**src/rtl/fir_stream_adapter_pkg.sv**
```systemverilog
// Shared widths, sizing limits and FIR-side FSM state encoding for fir_stream_adapter.
package fir_stream_adapter_pkg;

  localparam int SAMPLE_WIDTH    = 16;
  localparam int RESULT_WIDTH    = 32;
  localparam int MAX_SAMPLES_NUM = 8;
  localparam int COUNT_WIDTH     = $clog2(MAX_SAMPLES_NUM + 1);

  typedef enum logic {
    IDLE = 1'b0,
    WAIT = 1'b1
  } firState_t;

endpackage

```
**src/rtl/fir_stream_adapter.sv**
```systemverilog
// Packs SAMPLES_NUM samples into a FIR block, launches it one cycle after the last sample, and serializes results MSB slice first.
// Sample ready is registered-count based; a new launch waits for FIR idle and all prior result words to drain.
module fir_stream_adapter
  import fir_stream_adapter_pkg::*;
#(
  parameter int SAMPLES_NUM = 4
) (
  input  logic                                 clkIn,
  input  logic                                 nResetIn,
  input  logic                                 sampleValidIn,
  input  logic [SAMPLE_WIDTH-1:0]              sampleIn,
  output logic                                 sampleReadyOut,
  output logic                                 firStartOut,
  output logic [SAMPLE_WIDTH*SAMPLES_NUM-1:0]  firDataOut,
  input  logic                                 firBusyIn,
  input  logic                                 firDoneIn,
  input  logic [RESULT_WIDTH*SAMPLES_NUM-1:0]  firDataIn,
  output logic                                 resultValidOut,
  output logic [RESULT_WIDTH-1:0]              resultOut,
  input  logic                                 resultReadyIn,
  output logic                                 protocolErrorOut
);

  localparam logic [COUNT_WIDTH-1:0] FULL_COUNT = COUNT_WIDTH'(SAMPLES_NUM);

  firState_t                          state;
  logic [COUNT_WIDTH-1:0]             collectCount;
  logic [COUNT_WIDTH-1:0]             emitCount;
  logic [SAMPLE_WIDTH*SAMPLES_NUM-1:0] collectBuf;
  logic [RESULT_WIDTH*SAMPLES_NUM-1:0] emitBuf;

  logic sampleAccept;
  logic launch;
  logic doneCapture;
  logic resultAccept;

  assign sampleReadyOut = (collectCount < FULL_COUNT);
  assign sampleAccept   = sampleValidIn && sampleReadyOut;

  // Emit side must be empty so one result block never overlaps the next.
  assign launch = (state == IDLE) && (collectCount == FULL_COUNT) &&
                  !firBusyIn && (emitCount == '0);

  assign doneCapture    = (state == WAIT) && firDoneIn;
  assign resultValidOut = (emitCount != '0);
  assign resultAccept   = resultValidOut && resultReadyIn;
  assign resultOut      = emitBuf[RESULT_WIDTH*SAMPLES_NUM-1 -: RESULT_WIDTH];

  always_ff @(posedge clkIn or negedge nResetIn) begin
    if (!nResetIn) begin
      collectCount <= '0;
      collectBuf   <= '0;
    end else if (launch) begin
      collectCount <= '0;
    end else if (sampleAccept) begin
      collectBuf[int'(collectCount)*SAMPLE_WIDTH +: SAMPLE_WIDTH] <= sampleIn;
      collectCount <= collectCount + 1'b1;
    end
  end

  always_ff @(posedge clkIn or negedge nResetIn) begin
    if (!nResetIn) begin
      state            <= IDLE;
      firStartOut      <= 1'b0;
      firDataOut       <= '0;
      protocolErrorOut <= 1'b0;
    end else begin
      firStartOut <= 1'b0;
      case (state)
        IDLE: begin
          // A done pulse with nothing outstanding is a FIR handshake violation.
          if (firDoneIn) begin
            protocolErrorOut <= 1'b1;
          end
          if (launch) begin
            firDataOut  <= collectBuf;
            firStartOut <= 1'b1;
            state       <= WAIT;
          end
        end
        WAIT: begin
          if (firDoneIn) begin
            state <= IDLE;
          end
        end
        default: state <= IDLE;
      endcase
    end
  end

  always_ff @(posedge clkIn or negedge nResetIn) begin
    if (!nResetIn) begin
      emitCount <= '0;
      emitBuf   <= '0;
    end else if (doneCapture) begin
      emitBuf   <= firDataIn;
      emitCount <= FULL_COUNT;
    end else if (resultAccept) begin
      emitBuf   <= emitBuf << RESULT_WIDTH;
      emitCount <= emitCount - 1'b1;
    end
  end

endmodule

```
**config.mk**
```make
export PLATFORM = asap7
export DESIGN_NAME = fir_stream_adapter
export DESIGN_NICKNAME = d
export VERILOG_FILES = /design/src/rtl/fir_stream_adapter_pkg.sv /design/src/rtl/fir_stream_adapter.sv
export SDC_FILE = /design/constraint.sdc
export NUM_CORES = 1
export LEC_CHECK = 0
export BUFFER_PORTS_ARGS = -buffer_cell BUFx3_ASAP7_75t_R
export CAP_MARGIN = 10
export CORE_ASPECT_RATIO = 1.4
export CORE_MARGIN = 3
export CORE_UTILIZATION = 25
export CORNER = TC
export DETAILED_ROUTE_END_ITERATION = 7
export GPL_ROUTABILITY_DRIVEN = 0
export RECOVER_POWER = 100
export SLEW_MARGIN = 20
export SYNTH_ARGS = -nofsm -noshare
export SYNTH_HDL_FRONTEND = slang
export SYNTH_SLANG_ARGS = --single-unit
```
**constraint.sdc**
```tcl
# times in ps, capacitances in fF
create_clock -name clkIn -period 360 [get_ports clkIn]
set_input_delay 72 -clock clkIn [delete_from_list [all_inputs] [get_ports clkIn]]
set_output_delay 72 -clock clkIn [all_outputs]
set_load 0.5 [all_outputs]
```
==> impl_metrics.py, run 1 <==
metrics = {
    "clock_network": {
        "insertion_delay_ps": 89,
        "clkTransAtPathRegs_ps": 20,
        "clk_path_buf_depth": 3,
        "cts-buffers-inserted": 16,
        "cts.htree.levels": 1,
        "cts-root-buf": "BUFx8",
        "cts_tree": "built",
        "numClockSinks": 267,
    },
    "critical_path": {
        "required_ps": 288,
        "cpPeakStageDelay_ps": 78,
        "rr_worst_depth": 6,
        "rrSetupSlack_ps": 16,
        "endpoint_kind": "output port",
        "critical_path_class": "reg -> out",
        "path_cells": "BUFx2, AND2x2, BUFx3",
        "slowest_stage": "DFFASRHQNx1",
        "r2r_start": "emitCount[3]",
        "startpoint": "collectCount[3]",
        "crit_arrival_ps": 272,
        "start_kind": "flip-flop",
        "endpoint": "sampleReadyOut",
        "r2r_end": "emitBuf[53]",
        "crit_fanout": 18,
    },
    "floorplan": {
        "die-height_um": 40.2,
        "rows": 125,
        "core_area_sq_um": 824,
        "ioPinCount": 250,
        "dieArea_sq_mm": 0.00123,
        "start_util_pct": 25.4,
        "die-width_um": 30.5,
    },
    "placed_design": {
        "dp_hpwl_um": 4490,
        "placed_area_sq_um": 239,
        "numPortBuffers": 249,
        "dp_slack_ps": 63.2,
        "place_inst": 1971,
    },
    "min_path": {
        "hp-start": "firDataIn[21]",
        "hold_path.class": "in -> reg",
    },
    "cells_and_area": {
        "utilization_pct": 29.7,
        "num_antenna_cells": 0,
        "n_fill_cell": 3679,
        "fin_cells": 2020,
        "layout.cell_area.non_filler_sq_um": 245,
        "final_nets": 1910,
        "drive_gt1_share_pct": 28.2,
        "area.growth.synth_to_final_pct": 16.9,
    },
    "route": {
        "vias": 15269,
        "firstDrtPassIters": 4,
        "wl_per_cell_um": 3.08,
        "drc": 0,
        "viasPerCell": 7.56,
        "ant_nets": 0,
        "wirelength_um": 6220,
        "drt_iter0_markers": 433,
    },
    "timing": {
        "post-route-period-util_pct": 95.7,
        "tightest_slew_ps": 269,
        "finalSetupViolations": 0,
        "setup_ws_ps": 15.6,
        "rsz0062_at_grt": "false",
        "clock_skew_ps": 8.62,
        "maxSlewHeadroom_pct": 15.8,
        "tns_ps": 0,
        "hold_viol_final": 0,
        "timing.final.crit_period_ps": 344,
        "hold_slack_ps": 6.54,
        "finalMaxSlewViolations": 0,
        "max_clock_freq_ghz": 2.90,
    },
    "synthesis": {
        "synth_largest_area_cell": "DFFASRHQNx1",
        "synth_ff_type": "DFFASRHQNx1",
        "synth.most_common_cell": "DFFASRHQNx1",
        "async_flop_share_pct": 100,
        "yosysSeqAreaShare_pct": 48.3,
        "synth_cell_types": 31,
        "ys_top_cells_by_count": "DFFASRHQNx1 (267), BUFx2 (156), INVx1 (152)",
        "syn_area_sq_um": 209,
        "yosys_warnings": 1,
        "syn_inst": 1356,
        "synth.area.top_cells": "DFFASRHQNx1 (48%), OA22x2 (6.7%), AO32x1 (6.3%)",
        "syn_avg_cell_area_sq_um": 0.154,
        "synth_top_area_share_pct": 48.3,
        "synth_seq_cells": 267,
    },
    "job": {
        "drv_cap": 0,
    },
    "power": {
        "power_leakage_nw": 158,
        "ir_drop_mv": 4.24,
        "p_per_area_mw_per_mm2": 17500,
        "total_power_mw": 4.27,
    },
    "global_route": {
        "grt_usage_pct": 5.80,
        "grt_pass1_vias": 13563,
        "grt_pass1_wl_um": 8930,
        "grt_start_max_net_pins": 164,
        "grt-ovfl-total": 0,
    },
    "outcome": {
        "outcome": "finished clean",
    },
}
[kinds of logic after synthesis]
group	count (synthesis)	share of synthesized area, %
flops	267	48.3
buf+inv	346	11.5
xor+xnor	2	0.153
simple gates	252	12.0
other cells	1	0.0209
compound gates	488	27.9
[report_power, final]
group,internal [mW],switching (mW)
registers,1.46,0.353
clock network,0.342,0.324
logic,0.876,0.918
total,2.68,1.60
[routing by layer]
metal / global-route usage (%) / vias up / share of wire [%] / routed length (um)
M1: - / 5440 / - / -
M2: 12.9 / 8685 / 36 / 2260
M3: 11.0 / 1053 / 46 / 2840
M4: 3.30 / 91 / 15 / 936
M5: 1.18 / 0 / 2.8 / 172
M6: 0 / 0 / 0 / 0
M7: 0 / - / 0 / 0
[cell type report]
class                      instances  area [sq um]  area share, %
clock buffer                      21          5.70           2.33
timing repair buffer             312          27.3           11.1
tie                              267          11.7           4.77
inverter                         154          6.87           2.81
multi-input combinational        742          83.9           34.3
sequential                       267           101           41.4
tap                              250          7.29           2.98
clock inverter                     7         0.787          0.322
[worst max-delay path: cells and delay by family, from the launching register on]
kind	cells	cell delay (ps)
buffers and inverters	2	70
DFF	1	78
and+or+nand+nor	1	36
[sequential cells by signal, summed over array words and instances (netlist names)]
| signal | flops |
|---|---|
| protocolErrorOut | 1 |
| emitBuf | 128 |
| state | 1 |
| emitCount | 4 |
| firDataOut | 64 |
| collectCount | 4 |
| firStartOut | 1 |
| collectBuf | 64 |
[layout by cell type, fill, tap and decap left out, types with 7 or more instances in the layout]
master         n
BUFx10         7
BUFx16f       14
OR4x1         17
BUFx6f        15
INVx1        151
AOI21x1       97
AND4x1        18
NAND2x1      102
TIEHIx1      267
AO21x1        34
BUFx2        129
BUFx3        162
AND5x1        66
OAI21x1       97
OA21x2        34
AO32x1       113
NOR2x1        18
OA22x2        96
AO32x2        15
OR5x1         17
DFFASRHQNx1  267
[worst min-delay path by stage]
stage,to,slack (ps),cells past startpoint
finish,emitBuf[21],7,2
detailed placement,firDataOut[2],58,1
global placement,firDataOut[33],58,1
floorplan,collectBuf[0],51,0
global route,emitBuf[13],0.005,2
CTS,emitBuf[26],0.007,2
[what timing repair did]
action	in CTS	in global routing
setup buffers	3	2
hold endpoints to repair	40	12
hold buffers	2	12
setup endpoints to repair	1	1
gates resized for setup	2	0
pin swaps	0	1
gates cloned	1	0
No activity file was read; power rests on OpenSTA's default activity.
==> inputs of run 2 (changes only) <==
--- a/config.mk
+++ b/config.mk
@@ -5,13 +5,13 @@
 export SDC_FILE = /design/constraint.sdc
 export NUM_CORES = 1
 export LEC_CHECK = 0
-export BUFFER_PORTS_ARGS = -buffer_cell BUFx3_ASAP7_75t_R
 export CAP_MARGIN = 10
 export CORE_ASPECT_RATIO = 1.4
 export CORE_MARGIN = 3
 export CORE_UTILIZATION = 25
 export CORNER = TC
 export DETAILED_ROUTE_END_ITERATION = 7
+export DONT_BUFFER_PORTS = 1
 export GPL_ROUTABILITY_DRIVEN = 0
 export RECOVER_POWER = 100
 export SLEW_MARGIN = 20
==> impl_metrics.py, run 2 (synthesis results as in run 1) <==
metrics = {
    "timing": {
        "finalMaxSlewViolations": 156,
        "rsz0062_at_grt": "false",
        "finalSetupViolations": 0,
        "timing.final.crit_period_ps": 348,
        "setup_ws_ps": 12.1,
        "tns_ps": 0,
        "tightest_slew_ps": 373,
        "clock_skew_ps": 10.3,
        "maxSlewHeadroom_pct": -16.4,
        "hold_viol_final": 0,
        "max_clock_freq_ghz": 2.87,
        "post-route-period-util_pct": 96.6,
    },
    "placed_design": {
        "numPortBuffers": 0,
        "dp_hpwl_um": 4310,
        "dp_slack_ps": 60.1,
    },
    "power": {
        "ir_drop_mv": 4.40,
        "p_per_area_mw_per_mm2": 17400,
        "total_power_mw": 4.06,
        "power_leakage_nw": 142,
    },
    "route": {
        "wl_per_cell_um": 3.15,
        "wirelength_um": 6020,
        "vias": 14912,
        "drc": 0,
        "firstDrtPassIters": 4,
        "ant_nets": 0,
        "viasPerCell": 7.80,
        "drt_iter0_markers": 402,
    },
    "floorplan": {
        "dieArea_sq_mm": 0.00123,
        "die-width_um": 30.5,
        "rows": 125,
        "core_area_sq_um": 824,
        "die-height_um": 40.2,
        "ioPinCount": 250,
        "start_util_pct": 25.4,
    },
    "global_route": {
        "grt_use_m3_pct": 10.5,
        "grt_pass1_wl_um": 8710,
        "gr-usage-m2_pct": 12.5,
        "grt_use_m4_pct": 3.58,
        "grt-ovfl-total": 0,
        "grt_start_max_net_pins": 165,
        "grt_usage_pct": 5.64,
        "busiest_layer": "M2",
        "grt_pass1_vias": 13365,
    },
    "critical_path": {
        "crit_arrival_ps": 412,
        "start_kind": "flip-flop",
        "r2r_end": "emitBuf[52]",
        "cpLargestDelayFamily": "buffers and inverters",
        "slowest_stage": "BUFx3",
        "path_cells": "AND4x1, BUFx2, BUFx3, OA22x2, AO32x2",
        "rrSetupSlack_ps": 12,
        "r2r_start": "emitCount[1]",
        "cpPeakStageDelay_ps": 79,
        "path_buf_inv": 2,
        "critical_path_class": "reg -> reg",
        "required_ps": 425,
        "rr_worst_depth": 5,
        "endpoint_kind": "flip-flop",
        "crit_fanout": 51,
    },
    "cells_and_area": {
        "top_regs": "emitBuf x128, collectBuf x64, firDataOut x64",
        "top_register": "emitBuf",
        "utilization_pct": 28.3,
        "drive_gt1_share_pct": 23.6,
        "num_antenna_cells": 0,
        "largest_register_ffs": 128,
        "layout_common_cells": "DFFASRHQNx1 (267), TIEHIx1 (267), BUFx2 (178)",
        "area.growth.synth_to_final_pct": 11.5,
        "final_nets": 1803,
    },
    "clock_network": {
        "cts-root-buf": "BUFx8",
        "numClockSinks": 267,
        "insertion_delay_ps": 92,
        "clk_path_buf_depth": 3,
        "clkTransAtPathRegs_ps": 20,
        "cts-buffers-inserted": 16,
        "cts.htree.levels": 1,
        "cts_tree": "built",
    },
    "min_path": {
        "hp-start": "firDataIn[62]",
        "hold_path_depth": 2,
        "holdPathEnd": "emitBuf[62]",
        "hold_path.class": "in -> reg",
    },
    "job": {
        "drv_cap": 0,
    },
    "outcome": {
        "outcome": "finished with violations",
        "violations": "slew limit",
    },
}
==> run 2: cell count changes in the layout (fill, tap and decap cells not counted), moves of 2 or more <==
cell	previous run	this run
BUFx10	7	3
BUFx2	129	178
BUFx3	162	18
BUFx6f	15	10
BUFx8	3	5
INVx2	0	2
INVx3	5	1
INVx5	1	3
==> run 2: worst register-to-register path, stage by stage, from the launching register on <==
cell         delay (ps)
DFFASRHQNx1          62
AND4x1               41
BUFx2                48
BUFx3                83
OA22x2               63
AO32x2               28
==> run 2: report_power, final <==
| part | leakage (nW) | switching (mW) | internal, mW |
|---|---|---|---|
| registers | 47.7 | 0.346 | 1.46 |
| clock network | 9.67 | 0.321 | 0.350 |
| logic | 84.7 | 0.858 | 0.729 |
==> run 2: layout make-up <==
type	count	area [sq um]
Clock buffer	23	5.92
Clock inverter	5	0.467
Fill cell	3512	590
Inverter	154	6.81
Multi-Input combinational cell	742	84.0
Sequential cell	267	101
Tap cell	250	7.29
Tie cell	267	11.7
Timing Repair Buffer	205	16.1
==> run 2: layer usage <==
layer / routed length, um / share of wire, % / up-vias
M1: - / - / 5226
M2: 2070 / 34 / 8448
M3: 2720 / 45 / 1147
M4: 1070 / 18 / 91
M5: 152 / 2.5 / 0
M6: 0 / 0 / 0
M7: 0 / 0 / -
==> run 2: timing repair <==
action	CTS	global route
setup endpoints to repair	1	1
endpoints found under the hold margin	199	10
resized for setup	2	1
setup buffers	3	0
hold buffers	165	1
gates cloned	0	0
==> run 2: worst max-delay path by stage <==
stage / startpoint / end / slack, ps / cells past startpoint
finish: emitCount[1] / emitBuf[52] / 12 / 5
CTS: emitCount[2] / resultValidOut / 10 / 3
floorplan: emitCount[1] / resultValidOut / 102 / 5
detailed placement: emitCount[1] / emitBuf[35] / 60 / 5
global placement: emitCount[1] / emitBuf[35] / 66 / 5
global route: emitCount[2] / emitBuf[52] / 6 / 5
==> run 2: metrics by stage <==
step	cells	instance area (sq um)	hold slack, ps
after floorplan	1622	221	50.8
after global placement	1716	216	58.1
after detailed placement	1716	216	58.6
after CTS	1912	234	0.0103
after global routing	1913	233	-1.16
final	1913	233	4.37
==> inputs of run 3 (changes only) <==
--- a/config.mk
+++ b/config.mk
@@ -8,11 +8,12 @@
 export CAP_MARGIN = 10
 export CORE_ASPECT_RATIO = 1.4
 export CORE_MARGIN = 3
-export CORE_UTILIZATION = 25
+export CORE_UTILIZATION = 60
 export CORNER = TC
 export DETAILED_ROUTE_END_ITERATION = 7
 export DONT_BUFFER_PORTS = 1
 export GPL_ROUTABILITY_DRIVEN = 0
+export PLACE_DENSITY = 0.78
 export RECOVER_POWER = 100
 export SLEW_MARGIN = 20
 export SYNTH_ARGS = -nofsm -noshare
==> impl_metrics.py, run 3 (synthesis results as in run 1) <==
metrics = {
    "cells_and_area": {
        "drive_gt1_share_pct": 22.9,
        "largest_register_ffs": 128,
        "area.growth.synth_to_final_pct": 10.1,
        "top_register": "emitBuf",
        "layout_common_cells": "DFFASRHQNx1 (267), TIEHIx1 (267), BUFx2 (158)",
        "num_antenna_cells": 0,
        "utilization_pct": 67.9,
        "fin_cells": 1804,
        "layout.cell_area.non_filler_sq_um": 230,
        "final_nets": 1786,
        "top_regs": "emitBuf x128, collectBuf x64, firDataOut x64",
    },
    "floorplan": {
        "dieArea_sq_um": 612,
        "die-height_um": 28.1,
        "ioPinCount": 250,
        "start_util_pct": 61.7,
        "rows": 80,
        "core_area_sq_um": 339,
        "die-width_um": 21.8,
    },
    "job": {
        "drv_cap": 2,
    },
    "timing": {
        "hold_viol_final": 0,
        "finalSetupViolations": 0,
        "hold_slack_ps": 4.87,
        "finalMaxSlewViolations": 306,
        "clock_skew_ps": 9.30,
        "timing.final.crit_period_ps": 351,
        "tightest_slew_ps": 645,
        "tns_ps": 0,
        "maxSlewHeadroom_pct": -102,
        "max_clock_freq_ghz": 2.85,
        "setup_ws_ps": 8.82,
        "post-route-period-util_pct": 97.6,
    },
    "power": {
        "p_per_area_mw_per_mm2": 17500,
        "total_power_mw": 4.04,
        "power_leakage_nw": 142,
        "ir_drop_mv": 9.08,
    },
    "outcome": {
        "outcome": "finished with violations",
        "violations": "capacitance limit, slew limit",
    },
    "min_path": {
        "hp-start": "sampleIn[8]",
        "hold_path.class": "in -> reg",
        "hold_path_depth": 2,
        "holdPathEnd": "collectBuf[24]",
    },
    "critical_path": {
        "r2r_end": "emitBuf[40]",
        "rr_worst_depth": 5,
        "rrSetupSlack_ps": 24,
        "r2r_start": "emitCount[1]",
        "crit_arrival_ps": 279,
        "crit_fanout": 43,
        "critical_path_class": "reg -> out",
        "endpoint_kind": "output port",
        "start_kind": "flip-flop",
        "required_ps": 288,
    },
    "global_route": {
        "grt_use_m4_pct": 5.19,
        "grt_pass1_vias": 13274,
        "busiest_layer": "M3",
        "grt-ovfl-total": 0,
        "grt_start_max_net_pins": 268,
        "gr-usage-m2_pct": 18.9,
        "grt_use_m3_pct": 22.1,
        "grt_usage_pct": 10.2,
        "grt_pass1_wl_um": 8030,
    },
    "clock_network": {
        "numClockSinks": 267,
        "cts_tree": "built",
        "clk_path_buf_depth": 3,
        "cts.htree.levels": 1,
        "cts-buffers-inserted": 15,
        "cts-root-buf": "BUFx8",
        "clkTransAtPathRegs_ps": 18,
        "insertion_delay_ps": 85,
    },
    "route": {
        "drc": 0,
        "firstDrtPassIters": 4,
        "drt_iter0_markers": 624,
        "wirelength_um": 5510,
        "ant_nets": 0,
        "wl_per_cell_um": 3.05,
        "vias": 14935,
        "viasPerCell": 8.28,
    },
    "placed_design": {
        "numPortBuffers": 0,
        "place_inst": 1617,
        "placed_area_sq_um": 212,
        "dp_hpwl_um": 3680,
        "dp_slack_ps": 63.2,
    },
}
==> run 3: layout make-up <==
| class | count | area [sq um] |
|---|---|---|
| Tie cell | 267 | 11.7 |
| Clock buffer | 20 | 5.23 |
| Clock inverter | 5 | 0.787 |
| Tap cell | 160 | 4.67 |
| Inverter | 154 | 6.85 |
| Sequential cell | 267 | 101 |
| Multi-Input combinational cell | 742 | 84.0 |
| Timing Repair Buffer | 189 | 16.0 |
| Fill cell | 1584 | 109 |
==> run 3: critical path: stages (launching register included) <==
cell and delay (ps):
DFFASRHQNx1 78, AND4x2 62, BUFx24 37, INVx2 12
==> run 3: worst max-delay path by stage <==
stage | slack, ps | start | endpoint
2_1_floorplan | 102 | emitCount[1] | resultValidOut
5_1_grt | -0.5 | emitCount[1] | resultValidOut
4_1_cts | 4 | emitCount[1] | resultValidOut
3_5_place_dp | 63 | collectCount[1] | collectBuf[45]
3_3_place_gp | 68 | collectCount[1] | collectBuf[46]
6_report | 9 | emitCount[1] | resultValidOut
==> run 3: per-layer routing <==
metal,wire length [um],up-vias
M2,1430,8316
M7,0,-
M1,-,5190
M4,910,160
M3,2890,1267
M6,10,0
M5,269,2
==> run 3: report_power, final <==
group	internal [mW]	total, mW	switching (mW)
logic	0.751	1.62	0.864
registers	1.46	1.80	0.338
clock network	0.315	0.629	0.314
total	2.53	4.04	1.52
==> run 3: repair_timing <==
action                                  in CTS  in global routing
hold endpoints to repair                   411                137
setup buffers                                0                  6
hold buffers                               144                  9
cloned                                       0                  1
resized for setup                            3                  2
pin swaps                                    0                  1
endpoints found under the setup margin       1                  1
